`src/rtl/io_bus_pkg.sv`:
```
// Shared types and constants for the I/O bus arbiter: FSM states, master indices
// and the I/O register map addresses.
package io_bus_pkg;

    typedef enum logic [1:0] {
        IDLE,
        ISSUE,
        RESP
    } state_t;

    localparam logic M_CPU = 1'b0;
    localparam logic M_DBG = 1'b1;

    localparam logic [7:0] ADDR_LED      = 8'h00;
    localparam logic [7:0] ADDR_BTN      = 8'h04;
    localparam logic [7:0] ADDR_SEG_RDY  = 8'h08;
    localparam logic [7:0] ADDR_SEG      = 8'h0C;
    localparam logic [7:0] ADDR_SW_AVAIL = 8'h10;
    localparam logic [7:0] ADDR_SW       = 8'h14;
    localparam logic [7:0] ADDR_CNT      = 8'h18;

    // Registers are word-aligned; any low address bit set is a rejected access.
    function automatic logic misaligned(input logic [1:0] lsb);
        return lsb != 2'b00;
    endfunction

endpackage

```
`src/rtl/io_bus_arbiter_if.sv`:
```
// Request/ack handshake between one bus master and the arbiter.
interface io_bus_arbiter_if #(
    parameter int ADDR_W = 8,
    parameter int DATA_W = 32
);
    logic              req;
    logic              we;
    logic [ADDR_W-1:0] addr;
    logic [DATA_W-1:0] wdata;
    logic              ack;
    logic              err;
    logic [DATA_W-1:0] rdata;

    modport master (output req, we, addr, wdata, input ack, err, rdata);
    modport slave  (input req, we, addr, wdata, output ack, err, rdata);
endinterface

```
`src/rtl/rr_arbiter2.sv`:
```
// Two-way combinational arbiter: one-hot grant, tie goes to the master that was
// not granted last, or always to master 0 in fixed-priority mode.
module rr_arbiter2 (
    input  logic [1:0] req,
    input  logic       last,
    input  logic       mode,
    output logic [1:0] grant
);
    always_comb begin
        if (req == 2'b11) begin
            grant = (mode || last) ? 2'b01 : 2'b10;
        end else begin
            grant = req;
        end
    end
endmodule

```
`src/rtl/io_bus_arbiter.sv`:
```
// Shares the I/O register bus between the CPU and the debug port; every
// transaction produces exactly one bus strobe (or none if misaligned) and one ack.
module io_bus_arbiter
    import io_bus_pkg::*;
#(
    parameter int ADDR_W        = 8,
    parameter int DATA_W        = 32,
    parameter int PRIORITY_MODE = 0
) (
    input  logic                 clk,
    input  logic                 rstn,
    io_bus_arbiter_if.slave      m0,
    io_bus_arbiter_if.slave      m1,
    output logic [ADDR_W-1:0]    io_addr,
    output logic [DATA_W-1:0]    io_dout,
    output logic                 io_we,
    output logic                 io_rd,
    input  logic [DATA_W-1:0]    io_din,
    output logic                 busy,
    output logic                 owner
);
    localparam logic FIXED_PRIO = (PRIORITY_MODE != 0);

    state_t            state;
    logic              lat_we;
    logic              lat_err;
    logic [1:0]        grant;
    logic              sel;
    logic              sel_we;
    logic [ADDR_W-1:0] sel_addr;
    logic [DATA_W-1:0] sel_wdata;
    logic              sel_bad;

    rr_arbiter2 u_arb (
        .req   ({m1.req, m0.req}),
        .last  (owner),
        .mode  (FIXED_PRIO),
        .grant (grant)
    );

    assign sel       = grant[1];
    assign sel_we    = sel ? m1.we    : m0.we;
    assign sel_addr  = sel ? m1.addr  : m0.addr;
    assign sel_wdata = sel ? m1.wdata : m0.wdata;
    assign sel_bad   = misaligned(sel_addr[1:0]);

    // NOTE: all state here is registered with non-blocking assignments, and the async
    // reset also clears both rdata holding registers so no stale read data survives it.
    always_ff @(posedge clk or negedge rstn) begin
        if (!rstn) begin
            state    <= IDLE;
            io_addr  <= '0;
            io_dout  <= '0;
            io_we    <= 1'b0;
            io_rd    <= 1'b0;
            busy     <= 1'b0;
            owner    <= M_DBG;
            lat_we   <= 1'b0;
            lat_err  <= 1'b0;
            m0.ack   <= 1'b0;
            m0.err   <= 1'b0;
            m0.rdata <= '0;
            m1.ack   <= 1'b0;
            m1.err   <= 1'b0;
            m1.rdata <= '0;
        end else begin
            case (state)
                IDLE: begin
                    if (|grant) begin
                        owner   <= sel;
                        lat_we  <= sel_we;
                        lat_err <= sel_bad;
                        io_addr <= sel_addr;
                        io_dout <= sel_wdata;
                        // Strobes are launched here so they are high for the whole ISSUE cycle.
                        io_we   <= sel_we & ~sel_bad;
                        io_rd   <= ~sel_we & ~sel_bad;
                        busy    <= 1'b1;
                        state   <= ISSUE;
                    end
                end
                ISSUE: begin
                    io_we <= 1'b0;
                    io_rd <= 1'b0;
                    if (owner == M_CPU) begin
                        m0.ack <= 1'b1;
                        m0.err <= lat_err;
                        if (lat_err)      m0.rdata <= '0;
                        else if (!lat_we) m0.rdata <= io_din;
                    end else begin
                        m1.ack <= 1'b1;
                        m1.err <= lat_err;
                        if (lat_err)      m1.rdata <= '0;
                        else if (!lat_we) m1.rdata <= io_din;
                    end
                    state <= RESP;
                end
                RESP: begin
                    m0.ack <= 1'b0;
                    m0.err <= 1'b0;
                    m1.ack <= 1'b0;
                    m1.err <= 1'b0;
                    busy   <= 1'b0;
                    state  <= IDLE;
                end
                default: state <= IDLE;
            endcase
        end
    end

endmodule

```
`src/flat_wrapper.sv`:
```
// flat-port wrapper written by rule: the top's interface ports become plain ports
module io_bus_arbiter_flat import io_bus_pkg::*;
#(
    parameter int ADDR_W        = 8,
    parameter int DATA_W        = 32,
    parameter int PRIORITY_MODE = 0
)
  (clk, rstn, io_addr, io_dout, io_we, io_rd, io_din, busy, owner, m0_req, m0_we, m0_addr, m0_wdata, m0_ack, m0_err, m0_rdata, m1_req, m1_we, m1_addr, m1_wdata, m1_ack, m1_err, m1_rdata);
  io_bus_arbiter_if #(.ADDR_W(ADDR_W), .DATA_W(DATA_W)) m0_i ();
  io_bus_arbiter_if #(.ADDR_W(ADDR_W), .DATA_W(DATA_W)) m1_i ();
  input  logic clk;
  input  logic rstn;
  output logic [ADDR_W-1:0] io_addr;
  output logic [DATA_W-1:0] io_dout;
  output logic io_we;
  output logic io_rd;
  input  logic [DATA_W-1:0] io_din;
  output logic busy;
  output logic owner;
  input wire logic [$bits(m0_i.req)-1:0] m0_req;
  input wire logic [$bits(m0_i.we)-1:0] m0_we;
  input wire logic [$bits(m0_i.addr)-1:0] m0_addr;
  input wire logic [$bits(m0_i.wdata)-1:0] m0_wdata;
  output wire logic [$bits(m0_i.ack)-1:0] m0_ack;
  output wire logic [$bits(m0_i.err)-1:0] m0_err;
  output wire logic [$bits(m0_i.rdata)-1:0] m0_rdata;
  input wire logic [$bits(m1_i.req)-1:0] m1_req;
  input wire logic [$bits(m1_i.we)-1:0] m1_we;
  input wire logic [$bits(m1_i.addr)-1:0] m1_addr;
  input wire logic [$bits(m1_i.wdata)-1:0] m1_wdata;
  output wire logic [$bits(m1_i.ack)-1:0] m1_ack;
  output wire logic [$bits(m1_i.err)-1:0] m1_err;
  output wire logic [$bits(m1_i.rdata)-1:0] m1_rdata;
  assign m0_i.req = m0_req;
  assign m0_i.we = m0_we;
  assign m0_i.addr = m0_addr;
  assign m0_i.wdata = m0_wdata;
  assign m0_ack = m0_i.ack;
  assign m0_err = m0_i.err;
  assign m0_rdata = m0_i.rdata;
  assign m1_i.req = m1_req;
  assign m1_i.we = m1_we;
  assign m1_i.addr = m1_addr;
  assign m1_i.wdata = m1_wdata;
  assign m1_ack = m1_i.ack;
  assign m1_err = m1_i.err;
  assign m1_rdata = m1_i.rdata;
  io_bus_arbiter #(.ADDR_W(ADDR_W), .DATA_W(DATA_W), .PRIORITY_MODE(PRIORITY_MODE)) u_core (.clk(clk), .rstn(rstn), .m0(m0_i), .m1(m1_i), .io_addr(io_addr), .io_dout(io_dout), .io_we(io_we), .io_rd(io_rd), .io_din(io_din), .busy(busy), .owner(owner));
endmodule
```
`config.mk`:
```
export PLATFORM = asap7
export DESIGN_NAME = io_bus_arbiter_flat
export DESIGN_NICKNAME = d
export VERILOG_FILES = /design/src/rtl/io_bus_pkg.sv /design/src/rtl/io_bus_arbiter_if.sv /design/src/rtl/rr_arbiter2.sv /design/src/rtl/io_bus_arbiter.sv /design/src/flat_wrapper.sv
export SDC_FILE = /design/constraint.sdc
export NUM_CORES = 1
export LEC_CHECK = 0
export CAP_MARGIN = 20
export CELL_PAD_IN_SITES_DETAIL_PLACEMENT = 0
export CELL_PAD_IN_SITES_GLOBAL_PLACEMENT = 1
export CORE_MARGIN = 2.5
export CORE_UTILIZATION = 31
export CORNER = TC
export CTS_BUF_LIST = BUFx2_ASAP7_75t_R
export DETAILED_ROUTE_END_ITERATION = 8
export DONT_BUFFER_PORTS = 1
export GPL_ROUTABILITY_DRIVEN = 1
export PLACE_DENSITY_LB_ADDON = 0.1
export SLEW_MARGIN = 25
export SYNTH_ARGS = -nofsm -noshare
export SYNTH_HDL_FRONTEND = slang
export SYNTH_HIERARCHICAL = 1
export SYNTH_MINIMUM_KEEP_SIZE = 0
export SYNTH_SLANG_ARGS = --single-unit
```
`constraint.sdc`:
```
# times in ps, capacitances in fF
create_clock -name clk -period 320 [get_ports clk]
set_input_delay 96 -clock clk [delete_from_list [all_inputs] [get_ports clk]]
set_output_delay 96 -clock clk [all_outputs]
set_load 5 [all_outputs]
```
==> results of run 1 <==
-- layout make-up --
| type | count | area, µm² |
|---|---|---|
| fillers | 1385 | 174.0 |
| tie cells | 117 | 5.118 |
| clock buffers | 19 | 1.385 |
| well taps | 120 | 3.499 |
| multi-input cells | 283 | 29.51 |
| flip-flops and latches | 116 | 43.97 |
| inverters | 159 | 7.086 |
| repair buffers | 20 | 2.245 |
| clock inverters | 12 | 0.8311 |
-- per-stage QoR --
stage / cells / area (µm²) / hold slack [ps] / util [%] / setup WS (ps)
floorplan: 722 / 90.31 / 55.11 / - / -10.87
finish: 846 / 93.65 / 16.29 / 34.98 / 12.97
global route: 846 / 93.65 / 14.22 / 34.98 / 0.8140
detailed placement: 812 / 91.08 / 57.48 / 34.03 / 12.85
global placement: 812 / 91.08 / 57.64 / 34.03 / 12.39
CTS: 845 / 93.57 / 1.946 / 34.96 / 2.981
-- layout by cell type (no fill, tap or decap), types with 2 or more instances in the layout --
cell type,count
TIEHIx1,116
BUFx2,21
OA21x2,5
NAND2x1,41
AND4x1,64
INVx4,4
INVx1,156
BUFx6f,5
AND3x1,3
INVx2,8
DFFASRHQNx1,116
AO21x1,11
OA211x2,42
INVx5,2
NOR2x1,2
AO21x2,60
NAND2x2,3
BUFx3,10
AND2x2,3
OAI22x1,2
AOI21x1,42
-- critical path: stages (launching register included) --
cell	delay, ps
DFFASRHQNx1	73
INVx3	12
BUFx5	39
-- power by group --
group | internal [mW] | switching [mW]
clock network | 0.0714 | 0.167
registers | 0.665 | 0.0986
logic | 0.318 | 0.798
total | 1.05 | 1.06
-- metal layers --
metal | GRT usage [%] | routed length (µm) | vias up
M2 | 12.15 | 849 | 3104
M1 | - | - | 2065
M7 | 0 | 0 | -
M4 | 5.910 | 455 | 118
M3 | 10.19 | 945 | 431
M6 | 0 | 0 | 0
M5 | 3.218 | 195 | 0
-- worst min-delay path by stage --
| stage | cells after the start | from | to |
|---|---|---|---|
| 6_report | 1 | rstn | u_core/m1.rdata[21]$_DFFE_PN0P_ |
| 5_1_grt | 2 | rstn | u_core/owner$_DFFE_PN1P_ |
| 4_1_cts | 1 | rstn | u_core/owner$_DFFE_PN1P_ |
| 3_5_place_dp | 1 | u_core/io_we$_DFFE_PN0P_ | u_core/io_we$_DFFE_PN0P_ |
| 3_3_place_gp | 1 | u_core/io_we$_DFFE_PN0P_ | u_core/io_we$_DFFE_PN0P_ |
| 2_1_floorplan | 1 | u_core/io_we$_DFFE_PN0P_ | u_core/io_we$_DFFE_PN0P_ |
-- cell families after synthesis --
logic type | synth area share (%)
compound gates | 21.25
simple gates | 13.43
buf+inv | 13.54
flops | 51.68
other cells | 0.1028
-- registers in the layout (all words and copies together) (netlist names) --
name             count
u_core/m0.err        1
u_core/m1.ack        1
u_core/io_rd         1
u_core/busy          1
u_core/io_dout      32
u_core/io_addr       8
u_core/io_we         1
u_core/lat_we        1
u_core/m0.rdata     32
u_core/state         2
u_core/lat_err       1
u_core/m1.rdata     32
u_core/owner         1
u_core/m1.err        1
u_core/m0.ack        1
-- what timing repair did --
action,in CTS,in global routing
hold buffers,2,1
endpoints found under the hold margin,115,1
endpoints found under the setup margin,1,0
==> flow_metrics.py, run 1 <==
metrics = {
    "grt": {
        "overflow": 0,
        "grt_util_all_layers_pct": 6.255,
        "grt_pass1_wl_mm": 3.504,
        "grt_start_max_net_pins": 116,
        "grt_pass1_vias": 5417,
    },
    "clocking": {
        "htree_levels": 4,
        "cts.clk_slew.worst_paths_ps": 34,
        "clockBufferDepth": 2,
        "cts-root-buf": "BUFx2",
        "cts.sinks": 116,
        "cts_tree": "done",
        "cts_setup_buffers": 0,
        "cts_buffers": 17,
        "worstSkewPairLatency_ps": 81,
    },
    "cells_and_area": {
        "area_growth_syn_to_layout_pct": 10.06,
        "nets": 832,
        "n_antenna_cell": 0,
        "drive_gt1_share_pct": 23.28,
    },
    "power_and_ir_drop": {
        "power_mw": 2.118,
        "pwr_density_cell_nw_per_um2": 22610,
        "ir_worst_vdd_mv": 6.741,
        "leakage_nw": 58.38,
    },
    "die": {
        "num_rows": 60,
        "die_x_um": 21.57,
        "initial_core_util_pct": 31.79,
        "coreArea_um2": 267.7,
        "die_area_um2": 465.1,
        "die_y_um": 21.57,
        "num_io_pins": 230,
    },
    "synth": {
        "synth_most_common_cell": "INVx1",
        "synth_top_area_share_pct": 51.68,
        "yosys_warnings": 34,
        "synth_cell_types": 28,
        "syn_area_um2": 85.09,
        "synth_largest_area_cell": "DFFASRHQNx1",
        "synth-main-ff-cell": "DFFASRHQNx1",
        "ys_ff_latch": 116,
        "synthArstFlopShare_pct": 100.0,
        "syn_inst": 607,
        "syn_area_per_cell_um2": 0.1402,
        "yosys-top-cells-count": "INVx1 (157), DFFASRHQNx1 (116), AND4x1 (64)",
        "yosys-top-cells-area": "DFFASRHQNx1 (52%), INVx1 (8.1%), AND4x1 (7.7%), AO21x2 (7.2%), AOI21x1 (5.8%)",
        "synth_seq_area_share_pct": 51.68,
    },
    "timing": {
        "rsz0062_at_grt": "false",
        "final_max_slew_viol_count": 0,
        "hold_violations": 0,
        "max_slew_margin_pct": 32.37,
        "fin_crit_ps": 307.0,
        "finalClockSkew_ps": 7.798,
        "setup_viol": 0,
        "max_freq_ghz": 3.257,
        "tns_ps": 0,
        "min_period_over_period_pct": 95.95,
        "worst_pin_slew_ps": 216.4,
    },
    "worst_setup_path": {
        "reg2reg_setup_slack_ps": 16,
        "crit_type": "reg -> out",
        "critPathLaunch": "u_core/owner$_DFFE_PN1P_",
        "critPathCaptureType": "output pin",
        "cp-endpoint": "owner",
        "path_max_fanout": 38,
        "worst_setup_path_start_kind": "flop",
        "required_ps": 224,
        "r2r_cells": 8,
        "r2r-end": "u_core/lat_err$_DFFE_PN0P_",
        "arrival_ps": 211,
        "rr_startpoint": "u_core/owner$_DFFE_PN1P_",
    },
    "worst_hold_path": {
        "hold_path_class": "in -> async",
    },
    "routing": {
        "drtPass1Iterations": 4,
        "initialDrtViolationCount": 121,
        "drc": 0,
        "wl_per_cell_um": 2.891,
        "drtAntennaViolNets": 0,
        "routed_wl_mm": 2.446,
        "vias": 5718,
        "viasPerCell": 6.759,
    },
    "place": {
        "finalWeightedCongestion": 0.5154,
        "io_buffers": 0,
        "place_hpwl_mm": 1.851,
    },
    "run_status": {
        "status": "complete, no violations",
    },
    "job": {
        "cap_violations": 0,
    },
}
Power figures use the tool's default switching activity.
==> run 2: changes to the inputs <==
- CORE_UTILIZATION: 31 -> 45
- RECOVER_POWER: unset -> 50
==> flow_metrics.py, run 2 (synthesis gave the netlist of run 1 again) <==
metrics = {
    "grt": {
        "grt_start_max_net_pins": 117,
        "overflow": 0,
        "grt_util_all_layers_pct": 7.513,
        "grt_pass1_wl_mm": 3.211,
        "grt_pass1_vias": 5435,
    },
    "die": {
        "die_y_um": 18.75,
        "initial_core_util_pct": 46.13,
        "coreArea_um2": 184.4,
        "die_x_um": 18.75,
        "num_io_pins": 230,
        "die_area_um2": 351.6,
        "num_rows": 50,
    },
    "clocking": {
        "worstSkewPairLatency_ps": 78,
        "cts.clk_slew.worst_paths_ps": 32,
        "htree_levels": 4,
        "cts-root-buf": "BUFx2",
        "cts_tree": "done",
        "cts.sinks": 116,
        "cts_setup_buffers": 0,
        "clockBufferDepth": 2,
        "cts_buffers": 17,
    },
    "cells_and_area": {
        "drive_gt1_share_pct": 23.24,
        "reg_top3": "u_core/io_dout: 32 flops, u_core/m0.rdata: 32 flops, u_core/m1.rdata: 32 flops",
        "nets": 828,
        "layout_commonest_cell": "INVx1",
        "final_cell_mix": "INVx1 (155), DFFASRHQNx1 (116), TIEHIx1 (116)",
        "n_antenna_cell": 0,
        "area_growth_syn_to_layout_pct": 9.116,
        "post-route-util_pct": 50.34,
    },
    "worst_setup_path": {
        "cpPeakStageDelay_ps": 71,
        "cp_cell_sequence": "INVx3 -> OR2x2 -> AOI21x1 -> BUFx16f -> NAND2x2 -> OA211x2 -> NAND2x2 -> OA21x2",
        "arrival_ps": 396,
        "critPathCaptureType": "flop",
        "crit_type": "reg -> reg",
        "required_ps": 381,
        "critical-path-top-delay-family": "compound AO/OA/AOI/OAI gates",
        "slowest_stage": "DFFASRHQNx1",
        "worst_setup_path_start_kind": "flop",
        "crit_top_cell": "NAND2x2",
        "path_max_fanout": 82,
        "path_buf_inv": 2,
    },
    "routing": {
        "viasPerCell": 6.960,
        "vias": 5728,
        "initialDrtViolationCount": 91,
        "drc": 0,
        "wl_per_cell_um": 2.710,
        "routed_wl_mm": 2.230,
        "drtAntennaViolNets": 0,
        "drtPass1Iterations": 4,
    },
    "power_and_ir_drop": {
        "ir_worst_vdd_mv": 4.985,
        "leakage_nw": 57.96,
        "pwr_density_cell_nw_per_um2": 22700,
    },
    "timing": {
        "whs_ps": 28.13,
        "min_period_over_period_pct": 104.9,
        "rsz0062_at_grt": "false",
        "fin_ws_ps": -15.52,
        "final_max_slew_viol_count": 0,
        "max_freq_ghz": 2.980,
        "fin_crit_ps": 335.5,
        "max_slew_margin_pct": 15.19,
        "finalClockSkew_ps": 5.008,
        "hold_violations": 0,
        "worst_pin_slew_ps": 271.4,
        "setup_viol": 3,
    },
    "run_status": {
        "status": "finished, violations left",
        "violations": "setup timing",
    },
    "worst_hold_path": {
        "hold_path_class": "in -> reg",
    },
    "place": {
        "io_buffers": 0,
        "finalWeightedCongestion": 0.5460,
        "place_hpwl_mm": 1.673,
        "post-place-ws_ps": 13.03,
    },
    "job": {
        "cap_violations": 0,
    },
}
-- run 2: power by group --
group          total, mW  internal, mW  switching, mW
registers          0.765         0.665          0.100
clock network      0.238        0.0766          0.162
logic               1.10         0.314          0.789
-- run 2: timing repair --
action	in CTS	in global routing
endpoints found under the hold margin	116	0
endpoints found under the setup margin	1	10
hold buffers	1	0
-- run 2: final cells by class --
| type | count | area, µm² |
|---|---|---|
| sequential | 116 | 43.97 |
| tie | 117 | 5.118 |
| clock inverter | 11 | 0.7582 |
| timing repair buffer | 16 | 1.881 |
| fill | 1040 | 91.59 |
| inverter | 159 | 7.100 |
| clock buffer | 21 | 1.531 |
| tap | 100 | 2.916 |
| multi-input combinational | 283 | 29.57 |
-- run 2: worst paths after layout --
check                                               from                               to  slack (ps)  depth (start not counted)
setup / recovery                u_core/owner$_DFFE_PN1P_       u_core/lat_err$_DFFE_PN0P_         -16                          8
hold / removal                                io_din[25]  u_core/m1.rdata[25]$_DFFE_PN0P_          28                          2
setup reg to reg                u_core/owner$_DFFE_PN1P_       u_core/lat_err$_DFFE_PN0P_         -16                          8
hold reg to reg            u_core/io_addr[4]$_DFFE_PN0P_    u_core/io_addr[4]$_DFFE_PN0P_          55                          1
max in group asynchronous                           rstn         u_core/owner$_DFFE_PN1P_          25                          2
min in group asynchronous                           rstn   u_core/m1.rdata[5]$_DFFE_PN0P_          66                          1
-- run 2: per-stage QoR --
step | cells | cell area [µm²] | TNS [ps] | total power [mW]
4_1_cts | 822 | 92.61 | 0 | 2.124
3_3_place_gp | 789 | 90.12 | 0 | 1.876
5_1_grt | 823 | 92.85 | 0 | 2.193
6_report | 823 | 92.85 | -39.32 | 2.108
3_5_place_dp | 789 | 90.12 | 0 | 1.885
2_1_floorplan | 722 | 90.31 | -367.8 | 1.825
-- run 2: per-layer routing --
metal	wire length, µm	vias to the layer above	part of all wire [%]	GRT usage, %
M7	0	-	0	0
M6	0	0	0	0
M5	221	0	9.9	4.501
M4	435	144	20	7.664
M3	922	407	41	12.82
M2	651	3119	29	12.79
M1	-	2058	-	-
==> run 3: changes to the inputs <==
- CORE_UTILIZATION: 45 -> 50
- CTS_CLUSTER_DIAMETER: unset -> 25
- clock period: 320 -> 430 ps (I/O delays scaled with it)
==> flow_metrics.py, run 3 (synthesis gave the netlist of run 1 again) <==
metrics = {
    "place": {
        "finalWeightedCongestion": 0.5484,
        "post-place-ws_ps": 55.51,
        "place_area_um2": 88.95,
        "dp_cells": 775,
        "place_hpwl_mm": 1.626,
        "io_buffers": 0,
    },
    "timing": {
        "final_max_slew_viol_count": 0,
        "worst_pin_slew_ps": 242.9,
        "tns_ps": 0,
        "min_period_over_period_pct": 87.41,
        "fin_ws_ps": 54.14,
        "max_slew_margin_pct": 24.08,
        "whs_ps": 22.18,
        "hold_violations": 0,
        "rsz0062_at_grt": "false",
        "max_freq_ghz": 2.661,
        "fin_crit_ps": 375.9,
        "setup_viol": 0,
        "finalClockSkew_ps": 5.950,
    },
    "grt": {
        "grt_pass1_vias": 5261,
        "grt_util_all_layers_pct": 7.740,
        "use_m2_pct": 13.14,
        "grtUsagem4_pct": 7.787,
        "grt_start_max_net_pins": 117,
        "overflow": 0,
        "grt_pass1_wl_mm": 3.091,
        "top_usage_layer": "M3",
        "m3_usage_pct": 13.37,
    },
    "worst_setup_path": {
        "worst_setup_path_start_kind": "flop",
        "crit_type": "reg -> out",
        "critical-path-top-delay-family": "buffers and inverters",
        "required_ps": 301,
        "critPathCaptureType": "output pin",
        "path_buf_inv": 2,
        "arrival_ps": 247,
        "path_max_fanout": 38,
        "cpPeakStageDelay_ps": 86,
        "cp_cell_sequence": "INVx1 -> BUFx2",
        "slowest_stage": "BUFx2",
    },
    "clocking": {
        "cts_setup_buffers": 0,
        "cts.clk_slew.worst_paths_ps": 30,
        "cts_buffers": 17,
        "worstSkewPairLatency_ps": 78,
        "cts.sinks": 116,
        "cts-root-buf": "BUFx2",
        "cts_tree": "done",
        "hold_buffers": 0,
        "clockBufferDepth": 2,
        "cts_resized": 0,
        "htree_levels": 4,
    },
    "power_and_ir_drop": {
        "switching_share_pct": 49.83,
        "power_mw": 1.517,
        "internal-power_uw": 761.1,
        "ir_worst_vdd_mv": 3.279,
        "switching_power_uw": 756.0,
        "pwr_density_cell_nw_per_um2": 16700,
        "leakage_nw": 55.17,
        "clkPwrFrac_pct": 10.6,
        "seq_power_share_pct": 37.5,
        "combinationalPowerShare_pct": 51.8,
    },
    "run_status": {
        "status": "complete, no violations",
    },
    "die": {
        "die_y_um": 18.05,
        "initial_core_util_pct": 51.74,
        "coreArea_um2": 164.5,
        "die_area_um2": 325.6,
        "num_rows": 47,
        "num_io_pins": 230,
        "die_x_um": 18.05,
    },
    "cells_and_area": {
        "layout_commonest_cell": "INVx1",
        "n_antenna_cell": 0,
        "drive_gt1_share_pct": 21.27,
        "final_cell_area_um2": 90.88,
        "final_cell_mix": "INVx1 (158), DFFASRHQNx1 (116), TIEHIx1 (116)",
        "reg_top3": "u_core/io_dout: 32 flops, u_core/m0.rdata: 32 flops, u_core/m1.rdata: 32 flops",
        "nets": 818,
        "area_growth_syn_to_layout_pct": 6.802,
        "final_cells": 804,
        "post-route-util_pct": 55.26,
    },
    "routing": {
        "drtPass1Iterations": 4,
        "drc": 0,
        "wl_per_cell_um": 2.657,
        "initialDrtViolationCount": 146,
        "viasPerCell": 7.088,
        "drtAntennaViolNets": 0,
        "vias": 5699,
        "routed_wl_mm": 2.136,
    },
    "job": {
        "cap_violations": 0,
    },
    "worst_hold_path": {
        "hold_path_class": "in -> async",
    },
}
==> run 3: path summary, 6_finish.rpt <==
kind	from	to	slack (ps)	cells after the start
min reg2reg	u_core/io_dout[5]$_DFFE_PN0P_	u_core/io_dout[5]$_DFFE_PN0P_	56	1
max	u_core/owner$_DFFE_PN1P_	owner	54	2
min in group clk	u_core/io_dout[5]$_DFFE_PN0P_	u_core/io_dout[5]$_DFFE_PN0P_	56	1
max in group asynchronous	rstn	u_core/owner$_DFFE_PN1P_	276	0
min	rstn	u_core/m1.rdata[21]$_DFFE_PN0P_	22	0
max reg2reg	u_core/state[0]$_DFFE_PN0P_	u_core/m0.rdata[13]$_DFFE_PN0P_	57	4
==> run 3: power groups by stage <==
stage          clock [mW]  combinational (mW)  sequential, mW
2_1_floorplan           0               0.784           0.568
3_3_place_gp            0               0.790           0.580
3_5_place_dp            0               0.798           0.580
4_1_cts             0.164               0.798           0.571
5_1_grt             0.174               0.827           0.577
6_report            0.161               0.787           0.570
==> run 3: routing by layer <==
| layer | vias up | wire length (µm) |
|---|---|---|
| M1 | 2035 | - |
| M2 | 3077 | 642 |
| M3 | 439 | 889 |
| M4 | 148 | 404 |
| M5 | 0 | 200 |
| M6 | 0 | 0 |
| M7 | - | 0 |
==> run 3: worst reg2reg max path, stage by stage (launching register included) <==
cell         delay, ps
DFFASRHQNx1         80
INVx1               43
OA211x2             95
NAND2x2             89
AO21x2              47
==> run 3: final cells by class <==
class / instances / area [µm²]
fillers: 904 / 73.59
flip-flops and latches: 116 / 43.97
multi-input cells: 283 / 29.51
inverters: 159 / 6.984
tie cells: 117 / 5.118
well taps: 94 / 2.741
clock buffers: 20 / 1.458
repair buffers: 6 / 0.5540
clock inverters: 9 / 0.5395
